## src/rtl/dmrw_unit.sv

```systemverilog
// DMRW-stage data-memory responder: performs RV32I loads/stores one byte per
// cycle over a byte-wide synchronous memory and returns extended load data.
module dmrw_unit #(
  parameter int ADDR_W = 16
) (
  input  logic              clk,
  input  logic              rst,
  input  logic              cpu_stat_dmrw,
  input  logic              dm_load,
  input  logic              dm_store,
  input  logic [2:0]        dm_funct3,
  input  logic [31:0]       dm_addr,
  input  logic [31:0]       dm_wdata,
  output logic              dmrw_run,
  output logic [31:0]       ld_data,
  output logic              ld_valid,
  output logic              misalign_err,
  output logic [ADDR_W-1:0] mem_addr,
  output logic              mem_re,
  output logic              mem_we,
  output logic [7:0]        mem_wdata,
  input  logic [7:0]        mem_rdata
);

  typedef enum logic [1:0] {IDLE, XFER, COLLECT} state_e;

  function automatic logic [2:0] size_of(input logic [2:0] f3);
    case (f3)
      3'b000, 3'b100: return 3'd1;
      3'b001, 3'b101: return 3'd2;
      default:        return 3'd4;
    endcase
  endfunction

  function automatic logic misaligned(input logic [2:0] f3, input logic [1:0] a);
    case (size_of(f3))
      3'd2:    return a[0];
      3'd4:    return |a;
      default: return 1'b0;
    endcase
  endfunction

  function automatic logic [31:0] extend(input logic [2:0] f3, input logic [31:0] v);
    case (f3)
      3'b000:  return {{24{v[7]}}, v[7:0]};
      3'b100:  return {24'b0, v[7:0]};
      3'b001:  return {{16{v[15]}}, v[15:0]};
      3'b101:  return {16'b0, v[15:0]};
      default: return v;
    endcase
  endfunction

  function automatic logic [7:0] byte_of(input logic [31:0] w, input logic [1:0] idx);
    return w[{idx, 3'b000} +: 8];
  endfunction

  state_e            state_q, state_d;
  logic [2:0]        cnt_q, cnt_d;
  logic [ADDR_W-1:0] addr_q, addr_d;
  logic [31:0]       wdata_q, wdata_d;
  logic [2:0]        f3_q, f3_d;
  logic              load_q, load_d;
  logic              store_q, store_d;
  logic [31:0]       asm_q, asm_d;
  logic [31:0]       ld_data_q, ld_data_d;
  logic              ld_valid_q, ld_valid_d;
  logic              run_q, run_d;
  logic              mem_re_q, mem_re_d;
  logic              mem_we_q, mem_we_d;
  logic [ADDR_W-1:0] mem_addr_q, mem_addr_d;
  logic [7:0]        mem_wdata_q, mem_wdata_d;

  logic              start, access0, mis0, go0;
  logic [2:0]        size0, cur_size, cnt_nxt;
  logic [1:0]        asm_idx;
  logic [31:0]       asm_in;
  logic              unused_addr_hi;

  assign unused_addr_hi = ^dm_addr[31:ADDR_W];

  // Cycle-0 decode works straight off the dm_* inputs.
  assign start    = (state_q == IDLE) && cpu_stat_dmrw;
  assign access0  = dm_load || dm_store;
  assign size0    = size_of(dm_funct3);
  assign mis0     = misaligned(dm_funct3, dm_addr[1:0]);
  assign go0      = start && access0 && !mis0;
  assign cur_size = size_of(f3_q);
  assign cnt_nxt  = cnt_q + 3'd1;
  assign asm_idx  = 2'(cnt_q - 3'd1);

  // The byte arriving this cycle is merged before being stored or extended.
  always_comb begin
    asm_in = asm_q;
    asm_in[{asm_idx, 3'b000} +: 8] = mem_rdata;
  end

  // NOTE: every variable gets a default at the top so no path can infer a latch.
  always_comb begin
    state_d     = state_q;
    cnt_d       = cnt_q;
    addr_d      = addr_q;
    wdata_d     = wdata_q;
    f3_d        = f3_q;
    load_d      = load_q;
    store_d     = store_q;
    asm_d       = asm_q;
    ld_data_d   = ld_data_q;
    ld_valid_d  = 1'b0;
    run_d       = 1'b0;
    mem_re_d    = 1'b0;
    mem_we_d    = 1'b0;
    mem_addr_d  = mem_addr_q;
    mem_wdata_d = mem_wdata_q;

    case (state_q)
      IDLE: begin
        if (start) begin
          addr_d  = dm_addr[ADDR_W-1:0];
          wdata_d = dm_wdata;
          f3_d    = dm_funct3;
          load_d  = dm_load;
          store_d = dm_store;
        end
        if (go0) begin
          if (dm_load && size0 == 3'd1) begin
            state_d = COLLECT;
            cnt_d   = 3'd1;
          end else if (!(dm_store && size0 == 3'd1)) begin
            state_d     = XFER;
            cnt_d       = 3'd1;
            mem_re_d    = dm_load;
            mem_we_d    = dm_store;
            mem_addr_d  = dm_addr[ADDR_W-1:0] + ADDR_W'(1);
            mem_wdata_d = byte_of(dm_wdata, 2'd1);
            run_d       = dm_load || (size0 > 3'd2);
          end
        end
      end

      XFER: begin
        if (!cpu_stat_dmrw) begin
          state_d = IDLE;
          cnt_d   = 3'd0;
        end else begin
          if (load_q) asm_d = asm_in;
          if (cnt_q == cur_size - 3'd1) begin
            state_d = load_q ? COLLECT : IDLE;
            cnt_d   = load_q ? cnt_nxt : 3'd0;
          end else begin
            cnt_d       = cnt_nxt;
            mem_re_d    = load_q;
            mem_we_d    = store_q;
            mem_addr_d  = addr_q + ADDR_W'(cnt_nxt);
            mem_wdata_d = byte_of(wdata_q, cnt_nxt[1:0]);
            run_d       = load_q || (cnt_nxt < cur_size - 3'd1);
          end
        end
      end

      COLLECT: begin
        state_d = IDLE;
        cnt_d   = 3'd0;
        if (cpu_stat_dmrw) begin
          ld_data_d  = extend(f3_q, asm_in);
          ld_valid_d = 1'b1;
        end
      end

      default: state_d = IDLE;
    endcase
  end

  // First byte issues combinationally; strobes are gated so an abort or a
  // reset removes them within the same cycle.
  always_comb begin
    dmrw_run     = 1'b0;
    mem_re       = 1'b0;
    mem_we       = 1'b0;
    mem_addr     = mem_addr_q;
    mem_wdata    = mem_wdata_q;
    misalign_err = 1'b0;
    if (rst) begin
      mem_addr  = '0;
      mem_wdata = '0;
    end else if (state_q == IDLE) begin
      misalign_err = start && access0 && mis0;
      if (go0) begin
        dmrw_run  = dm_load || (size0 != 3'd1);
        mem_re    = dm_load;
        mem_we    = dm_store;
        mem_addr  = dm_addr[ADDR_W-1:0];
        mem_wdata = dm_wdata[7:0];
      end
    end else begin
      dmrw_run = run_q && cpu_stat_dmrw;
      mem_re   = mem_re_q && cpu_stat_dmrw;
      mem_we   = mem_we_q && cpu_stat_dmrw;
    end
  end

  assign ld_data  = ld_data_q;
  assign ld_valid = ld_valid_q;

  // NOTE: sequential state is updated only with non-blocking assignments.
  always_ff @(posedge clk or posedge rst) begin
    if (rst) begin
      state_q     <= IDLE;
      cnt_q       <= 3'd0;
      addr_q      <= '0;
      wdata_q     <= '0;
      f3_q        <= 3'd0;
      load_q      <= 1'b0;
      store_q     <= 1'b0;
      asm_q       <= '0;
      ld_data_q   <= '0;
      ld_valid_q  <= 1'b0;
      run_q       <= 1'b0;
      mem_re_q    <= 1'b0;
      mem_we_q    <= 1'b0;
      mem_addr_q  <= '0;
      mem_wdata_q <= '0;
    end else begin
      state_q     <= state_d;
      cnt_q       <= cnt_d;
      addr_q      <= addr_d;
      wdata_q     <= wdata_d;
      f3_q        <= f3_d;
      load_q      <= load_d;
      store_q     <= store_d;
      asm_q       <= asm_d;
      ld_data_q   <= ld_data_d;
      ld_valid_q  <= ld_valid_d;
      run_q       <= run_d;
      mem_re_q    <= mem_re_d;
      mem_we_q    <= mem_we_d;
      mem_addr_q  <= mem_addr_d;
      mem_wdata_q <= mem_wdata_d;
    end
  end

endmodule

```

## config.mk

```make
export PLATFORM = ihp-sg13g2
export DESIGN_NAME = dmrw_unit
export DESIGN_NICKNAME = d
export VERILOG_FILES = /design/src/rtl/dmrw_unit.sv
export SDC_FILE = /design/constraint.sdc
export NUM_CORES = 1
export LEC_CHECK = 0
export BUFFER_PORTS_ARGS = -buffer_cell sg13g2_buf_2
export CORE_UTILIZATION = 52
export DETAILED_ROUTE_END_ITERATION = 10
export HOLD_SLACK_MARGIN = 0.03
export PLACE_DENSITY = 0.79
export SETUP_SLACK_MARGIN = 0.4
export SLEW_MARGIN = 20
export SYNTH_ARGS = -nofsm -noshare
export SYNTH_HDL_FRONTEND = slang
export SYNTH_SLANG_ARGS = --single-unit
```

## constraint.sdc

```tcl
create_clock -name clk -period 3.2 [get_ports clk]
set_clock_uncertainty 0.15 [all_clocks]
set_input_delay 0.16 -clock clk [delete_from_list [all_inputs] [get_ports clk]]
set_output_delay 0.16 -clock clk [all_outputs]
set_load 0.03 [all_outputs]
```

==> results of run 1 <==
cells in the final DEF, fill, tap and decap left out, types with 5 or more instances in the layout:
cell,n
buf_16,16
nor2b_1,10
nor2_1,22
a21oi_1,52
and3_1,5
mux2_1,133
buf_8,33
nor3_1,8
nand2_1,113
inv_1,41
and4_1,8
dfrbpq_1,150
a221oi_1,10
a22oi_1,28
nor4_1,5
buf_1,80
nand2b_1,5
o21ai_1,33
and2_1,11
dlygate4sd3_1,63
xnor2_1,14
or2_1,5
nand3_1,14
nand4_1,9
buf_2,125
mux4_1,8
a21o_1,13
power groups by stage:
stage          Sequential, uW  Clock (uW)  Combinational (uW)
6_report                 3650        2130                1840
5_1_grt                  3700        2240                2000
4_1_cts                  3650        2140                1840
3_5_place_dp             3660           0                1780
3_3_place_gp             3650           0                1760
2_1_floorplan            3740           0                1260
per-stage QoR:
step / util (%) / power, uW / std cells / worst slack, ns
floorplan: - / 5000 / 784 / 0.948
global placement: 57.1 / 5400 / 905 / 1.08
detailed placement: 57.1 / 5440 / 905 / 1.04
CTS: 66.6 / 7630 / 1027 / 0.775
global route: 66.6 / 7940 / 1027 / 0.528
finish: 66.6 / 7620 / 1027 / 0.683
cell usage after synthesis:
master / count / share of area, %
nor3_1: 8 / 0.50
nand2_1: 113 / 5.6
mux2_1: 133 / 17
xnor2_1: 14 / 1.4
nor2b_1: 10 / 0.62
dfrbpq_1: 150 / 50
and2_1: 11 / 0.68
inv_1: 32 / 1.2
nor2_1: 22 / 1.1
or4_1: 2 / 0.20
buf_4: 10 / 0.99
mux4_1: 8 / 2.1
a21o_1: 13 / 1.1
nand3b_1: 2 / 0.17
or2_1: 5 / 0.31
and4_1: 8 / 0.80
a21oi_2: 1 / 0.099
and3_1: 5 / 0.44
buf_2: 21 / 1.3
nor4_1: 5 / 0.37
a22oi_1: 28 / 2.1
buf_8: 3 / 0.49
nand2b_1: 5 / 0.31
inv_8: 1 / 0.12
a21oi_1: 52 / 3.2
nand4_1: 9 / 0.67
buf_16: 1 / 0.31
a221oi_1: 10 / 0.99
inv_2: 1 / 0.050
nor2_2: 2 / 0.15
o21ai_1: 33 / 2.1
xor2_1: 3 / 0.30
nand3_1: 14 / 0.87
buf_1: 49 / 2.4
cell type report:
cell class	instances	area share, %
clock buffer	49	8.32
timing repair buffer	268	15.2
multi-input combinational	516	34.5
inverter	34	1.11
sequential	150	40.6
clock inverter	10	0.301
what timing repair did:
| action | 4_1_cts | 5_1_grt |
|---|---|---|
| hold endpoints to repair | 135 | 0 |
| resized for setup | 0 | 0 |
| hold buffers | 63 | 0 |
metal layers:
metal | global-route usage [%] | vias up | wire length (microns)
Metal5 | 0 | - | 11
Metal4 | 0.281 | 2 | 905
Metal3 | 15.0 | 155 | 13000
Metal2 | 24.4 | 2925 | 15800
Metal1 | - | 3327 | -
worst max-delay path, delay by kind of cell:
family,cells,cell delay [ns]
and+or+nand+nor,3,0.56
AOI/OAI and AO/OA,2,0.41
buffers and inverters,5,1.07
path summary, 6_finish.rpt:
check / cells past startpoint / end / slack, ns / start
worst min-delay path: 3 / mem_addr_q[4] / 0.09 / rst
worst max-delay path: 10 / mem_addr[8] / 0.68 / dm_funct3[0]
worst min register to register: 2 / mem_wdata_q[5] / 0.13 / mem_wdata_q[5]
min in group clk: 3 / f3_q[2] / 0.10 / cpu_stat_dmrw
max in group asynchronous: 6 / wdata_q[29] / 1.93 / rst
worst max register to register: 9 / ld_data[25] / 0.98 / cnt_q[1]
logic make-up (layout without fill, tap and decap cells):
family	after synthesis	count (layout)	share of synthesized area (%)
simple gates	221	221	12.8
flops	150	150	50.4
mux	141	141	18.6
compound gates	137	137	9.59
buf+inv	118	361	6.90
xor+xnor	17	17	1.69
sequential cells by signal (all words and copies together) (netlist names):
name and cells:
ld_data 32, load_q 1, store_q 1, asm_q 32, mem_wdata_q 8, mem_re_q 1, cnt_q 3, mem_addr_q 16
ld_valid 1, f3_q 3, run_q 1, addr_q 16, wdata_q 32, state_q 2, mem_we_q 1
==> results.sh, run 1 <==
export IMPL_status="complete, but fails checks"
export IMPL_violations="fanout limit"
export IMPL_syn_area_sq_um=14600
export IMPL_endpoint_kind="primary output"
export IMPL_critPathLaunchType="input pin"
export IMPL_cts_sinks=150
export IMPL_start_util_pct=53.7
export IMPL_insertion_delay_ns=0.37
export IMPL_hold_viol_final=0
export IMPL_rsz0062_at_grt="false"
export IMPL_swShare_pct=23.9
export IMPL_avgViaCountPerCell=6.24
export IMPL_final_max_slew_viol_count=0
export IMPL_critical_path_slowest_cell="dlygate4sd3_1"
export IMPL_n_fill_cell=1201
export IMPL_worstPathMaxFanout=8
export IMPL_crit_chain="dlygate4sd3_1 > buf_2 > or2_1 > a22oi_1 > and3_1 > buf_1 > buf_1 > nand2_1 > a21oi_1 > buf_2"
export IMPL_cts_buffers=49
export IMPL_max_stage_delay_ns=0.37
export IMPL_ys_seq_area_share_pct=50.4
export IMPL_die_h_microns=203
export IMPL_drc=0
export IMPL_avgSynthCellArea_sq_um=18.6
export IMPL_setup_viol=0
export IMPL_final_setup_tns_ns=0
export IMPL_path_class="input pin to primary output"
export IMPL_clk_pin_slew_ns=0.03
export IMPL_synth_seq_cells=150
export IMPL_fmax_ghz=0.397
export IMPL_pwr_share_comb_pct=24.2
export IMPL_slew_headroom_pct=69.8
export IMPL_multi_input_area_sq_um=6230
export IMPL_final_area_sq_um=18100
export IMPL_cts_htree_levels=5
export IMPL_rows=43
export IMPL_powerDensity_nw_per_um2=421
export IMPL_synthDistinctLibCells=34
export IMPL_peakVddDrop_uv=8660
export IMPL_hp_class="input pin to async pin"
export IMPL_tapCellCount=0
export IMPL_vias=6409
export IMPL_p_seq_share_pct=47.9
export IMPL_arrival_ns=2.21
export IMPL_holdWs_ns=0.0948
export IMPL_p_int_uw=5800
export IMPL_cp_required_ns=2.89
export IMPL_placed_area_sq_um=15500
export IMPL_cts_path_max_buffers=3
export IMPL_syn_nets=864
export IMPL_worst_pin_slew_ns=0.758
export IMPL_regArea_sq_um=7350
export IMPL_clockRootBuffer="buf_8"
export IMPL_die_area_sq_um=41000
export IMPL_period_share_pct=78.7
export IMPL_syn_inst=784
export IMPL_place_hpwl_mm=21.1
export IMPL_fin_crit_ns=2.52
export IMPL_wl_mm=29.7
export IMPL_yosys_warnings=1
export IMPL_grtUsageTotal_pct=9.64
export IMPL_p_clk_share_pct=28.0
export IMPL_grt_max_degree=17
export IMPL_die_w_microns=203
export IMPL_gp_congestion=0.524
export IMPL_drt_iter0_markers=290
export IMPL_overflow=0
export IMPL_cts_tree="done"
export IMPL_postRouteAntennaNets=0
export IMPL_grt_pass1_vias=6669
export IMPL_syn2layout_area_growth_pct=24.0
export IMPL_drv_cap=0
export IMPL_portBuffers=124
export IMPL_coreArea_sq_um=27200
export IMPL_antenna_found_initial=0
export IMPL_p_leak_uw=0.727
export IMPL_wl_per_cell_microns=28.9
export IMPL_postCtsSetupBuffers=0
export IMPL_first_pass_iters=4
export IMPL_io_pin_count=141
export IMPL_grt_pass1_wl_mm=46.2
export IMPL_antenna_cells=0
export IMPL_drive_above_1_share_pct=17.5
export IMPL_power_switching_uw=1820
export IMPL_drv_fanout=1
export IMPL_fin_nets=1099
Note: power is estimated with default switching activity, not from simulation.
==> inputs of run 2 (changes only) <==
--- a/config.mk
+++ b/config.mk
@@ -6,10 +6,10 @@
 export NUM_CORES = 1
 export LEC_CHECK = 0
 export BUFFER_PORTS_ARGS = -buffer_cell sg13g2_buf_2
-export CORE_UTILIZATION = 52
+export CORE_UTILIZATION = 57
 export DETAILED_ROUTE_END_ITERATION = 10
 export HOLD_SLACK_MARGIN = 0.03
-export PLACE_DENSITY = 0.79
+export PLACE_DENSITY = 0.82
 export SETUP_SLACK_MARGIN = 0.4
 export SLEW_MARGIN = 20
 export SYNTH_ARGS = -nofsm -noshare
==> constraint.sdc (replaced) <==
create_clock -name clk -period 2.61 [get_ports clk]
set_clock_uncertainty 0.15 [all_clocks]
set_input_delay 0.1305 -clock clk [delete_from_list [all_inputs] [get_ports clk]]
set_output_delay 0.1305 -clock clk [all_outputs]
set_load 0.03 [all_outputs]
==> run 2 against run 1 <==
Against the previous run:
- the flow still finishes with violations (fanout limit)
- final area grew 0.68%
- sequential share of layout area decreased by 0.28 points
- hold slack improved by 0.015 ns
- register-to-register slack lost 0.41 ns
- core utilization grew 7.1 points
- highest routed layer is now Metal4
==> results.sh, run 2 (same netlist as run 1, synthesis figures left out) <==
export IMPL_postRouteAntennaNets=0
export IMPL_fin_nets=1111
export IMPL_clk_pin_slew_ns=0.03
export IMPL_drt_iter0_markers=428
export IMPL_fmax_ghz=0.479
export IMPL_die_w_microns=195
export IMPL_cts_htree_levels=5
export IMPL_final_setup_tns_ns=0
export IMPL_final_area_sq_um=18200
export IMPL_gp_congestion=0.544
export IMPL_hp_class="input pin to flip-flop"
export IMPL_antenna_cells=0
export IMPL_endpoint_kind="primary output"
export IMPL_io_pin_count=141
export IMPL_start_util_pct=59.1
export IMPL_wl_per_cell_microns=29.9
export IMPL_powerDensity_nw_per_um2=519
export IMPL_n_fill_cell=976
export IMPL_tapCellCount=0
export IMPL_mostFrequentLayoutCell="dfrbpq_1"
export IMPL_grt_pass1_vias=6770
export IMPL_final_max_slew_viol_count=0
export IMPL_peakVddDrop_uv=4920
export IMPL_place_hpwl_mm=20.9
export IMPL_path_class="flip-flop to primary output"
export IMPL_grtUsageTotal_pct=10.8
export IMPL_drv_fanout=1
export IMPL_cts_sinks=150
export IMPL_coreArea_sq_um=24700
export IMPL_status="complete, but fails checks"
export IMPL_drc=0
export IMPL_setup_ws_ns=0.523
export IMPL_hold_viol_final=0
export IMPL_cts_tree="done"
export IMPL_final_cell_mix="150 x dfrbpq_1, 133 x mux2_1, 128 x buf_2"
export IMPL_portBuffers=124
export IMPL_grt_pass1_wl_mm=48.0
export IMPL_placed_area_sq_um=15500
export IMPL_wl_mm=31.1
export IMPL_syn2layout_area_growth_pct=24.8
export IMPL_cts_path_max_buffers=3
export IMPL_vias=6564
export IMPL_overflow=0
export IMPL_p_leak_uw=0.572
export IMPL_antenna_found_initial=0
export IMPL_worstPathMaxFanout=8
export IMPL_period_share_pct=80.0
export IMPL_rows=41
export IMPL_die_area_sq_um=38000
export IMPL_worst_pin_slew_ns=0.660
export IMPL_critPathLaunchType="flip-flop"
export IMPL_arrival_ns=1.81
export IMPL_cp_required_ns=2.33
export IMPL_drive_above_1_share_pct=17.8
export IMPL_avgViaCountPerCell=6.32
export IMPL_setup_viol=0
export IMPL_drv_cap=0
export IMPL_grt_max_degree=17
export IMPL_violations="fanout limit"
export IMPL_slew_headroom_pct=73.7
export IMPL_clockRootBuffer="buf_8"
export IMPL_die_h_microns=195
export IMPL_first_pass_iters=5
export IMPL_fin_crit_ns=2.09
export IMPL_post_place_ws_ns=0.524
export IMPL_rsz0062_at_grt="false"
export IMPL_cts_buffers=49
export IMPL_insertion_delay_ns=0.37
run 2: repair_timing:
| item | 4_1_cts | 5_1_grt |
|---|---|---|
| hold buffers | 66 | 0 |
| gates resized for setup | 0 | 5 |
| setup buffers | 0 | 4 |
| endpoints found under the hold margin | 144 | 0 |
| setup endpoints to repair | 0 | 27 |
run 2: stage by stage:
stage | hold slack [ns] | utilization (%) | total power (uW) | cells
2_1_floorplan | 0.0810 | - | 6130 | 784
3_3_place_gp | 0.122 | 62.9 | 6610 | 910
3_5_place_dp | 0.128 | 62.9 | 6680 | 910
4_1_cts | 0.0823 | 73.6 | 9400 | 1035
5_1_grt | 0.0954 | 73.7 | 9820 | 1039
6_report | 0.110 | 73.7 | 9450 | 1039
run 2: report_power, final:
part | total, uW | switching [uW] | internal [uW]
Clock | 2650 | 819 | 1830
Combinational | 2310 | 1180 | 1130
Sequential | 4490 | 326 | 4170
run 2: critical path: stages, from the launching register on:
cell	delay, ns
dfrbpq_1	0.21
nor2_2	0.15
and2_2	0.19
nand3_1	0.13
buf_2	0.15
buf_1	0.16
buf_2	0.16
nand2_1	0.08
a21oi_1	0.08
buf_2	0.13
run 2: metal layers:
layer | vias up | wire, microns | part of all wire, % | global-route usage, %
Metal1 | 3340 | - | - | -
Metal5 | - | 0 | 0 | 0
Metal2 | 3030 | 16900 | 54 | 28.6
Metal3 | 194 | 12900 | 42 | 15.8
Metal4 | 0 | 1230 | 4.0 | 0.370
run 2: worst paths after layout:
check / end / slack (ns) / from / depth (start not counted)
max: mem_wdata[2] / 0.52 / state_q[1] / 9
min: cnt_q[2] / 0.11 / cpu_stat_dmrw / 5
max reg2reg: mem_addr_q[4] / 0.57 / cnt_q[0] / 9
min reg2reg: mem_wdata_q[3] / 0.13 / mem_wdata_q[3] / 2
max in group asynchronous: wdata_q[8] / 1.20 / rst / 7
min in group asynchronous: cnt_q[2] / 0.26 / rst / 3
run 2: cell type report:
| class | instances | area [sq um] | share of cell area, % |
|---|---|---|---|
| clock buffer | 49 | 1500 | 8.26 |
| clock inverter | 10 | 54.4 | 0.299 |
| inverter | 34 | 201 | 1.11 |
| multi-input combinational | 516 | 6240 | 34.3 |
| sequential | 150 | 7350 | 40.4 |
| timing repair buffer | 280 | 2860 | 15.7 |
==> inputs of run 3 (changes only) <==
==> constraint.sdc (replaced) <==
create_clock -name clk -period 2 [get_ports clk]
set_clock_uncertainty 0.15 [all_clocks]
set_input_delay 0.1 -clock clk [delete_from_list [all_inputs] [get_ports clk]]
set_output_delay 0.1 -clock clk [all_outputs]
set_load 0.03 [all_outputs]
==> run 3 against run 2 <==
Against the previous run:
- the flow still finishes with violations (fanout limit)
- sequential share of layout area is 2.5 points lower
- total power is 37% higher
- clock power is 32% higher
- via count is 14% higher
- critical path depth is 1 lower
- register-to-register slack worse by 0.24 ns
- final area is 6.6% higher
- largest cell class unchanged
- largest power group unchanged
- highest routed layer is now Metal5
==> results.sh, run 3 (same netlist as run 1, synthesis figures left out) <==
export IMPL_wl_mm=36.9
export IMPL_endpoint_kind="primary output"
export IMPL_setup_viol=0
export IMPL_cts_path_max_buffers=3
export IMPL_slew_headroom_pct=81.5
export IMPL_cts_tree="done"
export IMPL_grt_pass1_vias=6999
export IMPL_fin_nets=1162
export IMPL_drv_fanout=1
export IMPL_cp_common_cell="buf_8"
export IMPL_cts_htree_levels=5
export IMPL_status="complete, but fails checks"
export IMPL_path_class="flip-flop to primary output"
export IMPL_syn2layout_area_growth_pct=33.0
export IMPL_rsz0062_at_grt="true"
export IMPL_start_util_pct=59.1
export IMPL_violations="fanout limit"
export IMPL_clk_pin_slew_ns=0.03
export IMPL_first_pass_iters=5
export IMPL_critical_path_slowest_cell="and3_2"
export IMPL_arrival_ns=1.50
export IMPL_drc=0
export IMPL_p_leak_uw=0.547
export IMPL_antenna_cells=0
export IMPL_finalPower_uw=12900
export IMPL_final_max_slew_viol_count=0
export IMPL_cp_depth=8
export IMPL_worstPathMaxFanout=5
export IMPL_drt_iter0_markers=744
export IMPL_grt_max_degree=17
export IMPL_cts_sinks=150
export IMPL_wl_per_cell_microns=33.8
export IMPL_max_stage_delay_ns=0.20
export IMPL_vias=7492
export IMPL_worst_r2r_path_depth=6
export IMPL_coreArea_sq_um=24700
export IMPL_final_cell_mix="146 x dfrbpq_1, 133 x mux2_1, 125 x buf_2"
export IMPL_cpLargestDelayFamily="simple AND/OR/NAND/NOR gates"
export IMPL_avgViaCountPerCell=6.87
export IMPL_die_area_sq_um=38000
export IMPL_place_hpwl_mm=20.9
export IMPL_gp_congestion=0.560
export IMPL_drive_above_1_share_pct=24.8
export IMPL_n_fill_cell=806
export IMPL_io_pin_count=141
export IMPL_powerDensity_nw_per_um2=667
export IMPL_fmax_ghz=0.572
export IMPL_die_w_microns=195
export IMPL_overflow=0
export IMPL_grtUsageTotal_pct=11.8
export IMPL_die_h_microns=195
export IMPL_hp_class="input pin to async pin"
export IMPL_cts_buffers=49
export IMPL_hold_viol_final=0
export IMPL_drv_cap=0
export IMPL_peakVddDrop_uv=22800
export IMPL_crit_chain="nor2_2 > and2_2 > and3_2 > buf_1 > buf_8 > nand2_1 > a21oi_2 > buf_8"
export IMPL_rows=41
export IMPL_critPathBufInv=3
export IMPL_portBuffers=124
export IMPL_postRouteAntennaNets=0
export IMPL_critPathLaunchType="flip-flop"
export IMPL_period_share_pct=87.5
export IMPL_antenna_found_initial=0
export IMPL_tapCellCount=0
export IMPL_fin_crit_ns=1.75
export IMPL_grt_pass1_wl_mm=51.6
export IMPL_mostFrequentLayoutCell="dfrbpq_1"
export IMPL_cp_required_ns=1.75
export IMPL_clockRootBuffer="buf_8"
export IMPL_final_setup_tns_ns=0
export IMPL_insertion_delay_ns=0.38
export IMPL_worst_pin_slew_ns=0.463
[run 3: power breakdown]
part           internal, uW  total [uW]  switching [uW]
Sequential             5440        5910             467
Clock                  2390        3490            1100
Combinational          1790        3540            1750
Total                  9620       12900            3320
[run 3: what timing repair did]
item                                   CTS  global route
setup endpoints to repair               60            85
hold buffers                            72             1
endpoints found under the hold margin  151             1
pin swaps                               16            23
setup buffers                           16            25
resized for setup                       68            78
[run 3: final timing paths]
path / startpoint / to / slack [ns]
min in group clk: dm_addr[0] / mem_re_q / 0.05
worst max-delay path: state_q[1] / mem_wdata[1] / 0.25
max in group asynchronous: rst / wdata_q[20] / 1.08
worst max register to register: addr_q[5] / mem_addr_q[15] / 0.33
worst min register to register: mem_wdata_q[1] / mem_wdata_q[1] / 0.13
worst min-delay path: rst / load_q / 0.03
[run 3: per-stage QoR]
step                      hold slack, ns  worst slack (ns)  utilization [%]  instance area [sq um]  std cells
after floorplan                   0.0505             0.447                -                  14600        784
after global placement             0.123             0.253             63.2                  15600        919
after detailed placement           0.127             0.192             63.2                  15600        919
after CTS                         0.0414             0.323             76.0                  18800       1066
after global routing              0.0397             0.187             78.6                  19400       1090
final                             0.0301             0.251             78.6                  19400       1090
[run 3: layout make-up]
class                   count  area [sq um]  area share (%)
multi-input cells         516          6440            33.2
clock inverters            10          54.4           0.280
inverters                  34           205            1.06
repair buffers            331          3860            19.9
flip-flops and latches    150          7360            37.9
clock buffers              49          1500            7.75
[run 3: per-layer routing]
layer | up-vias | part of all wire [%] | routed length [microns] | global-route usage, %
Metal4 | 8 | 9.1 | 3370 | 0.843
Metal1 | 3454 | - | - | -
Metal5 | - | 0.079 | 29 | 0
Metal3 | 472 | 39 | 14200 | 16.4
Metal2 | 3558 | 52 | 19300 | 31.7
[run 3: worst reg2reg max path: cells and delay by family (launching register included)]
family          cells  stage delay [ns]
flops               1             0.26
compound gates      1             0.23
simple gates        4             0.74
mux                 1             0.16
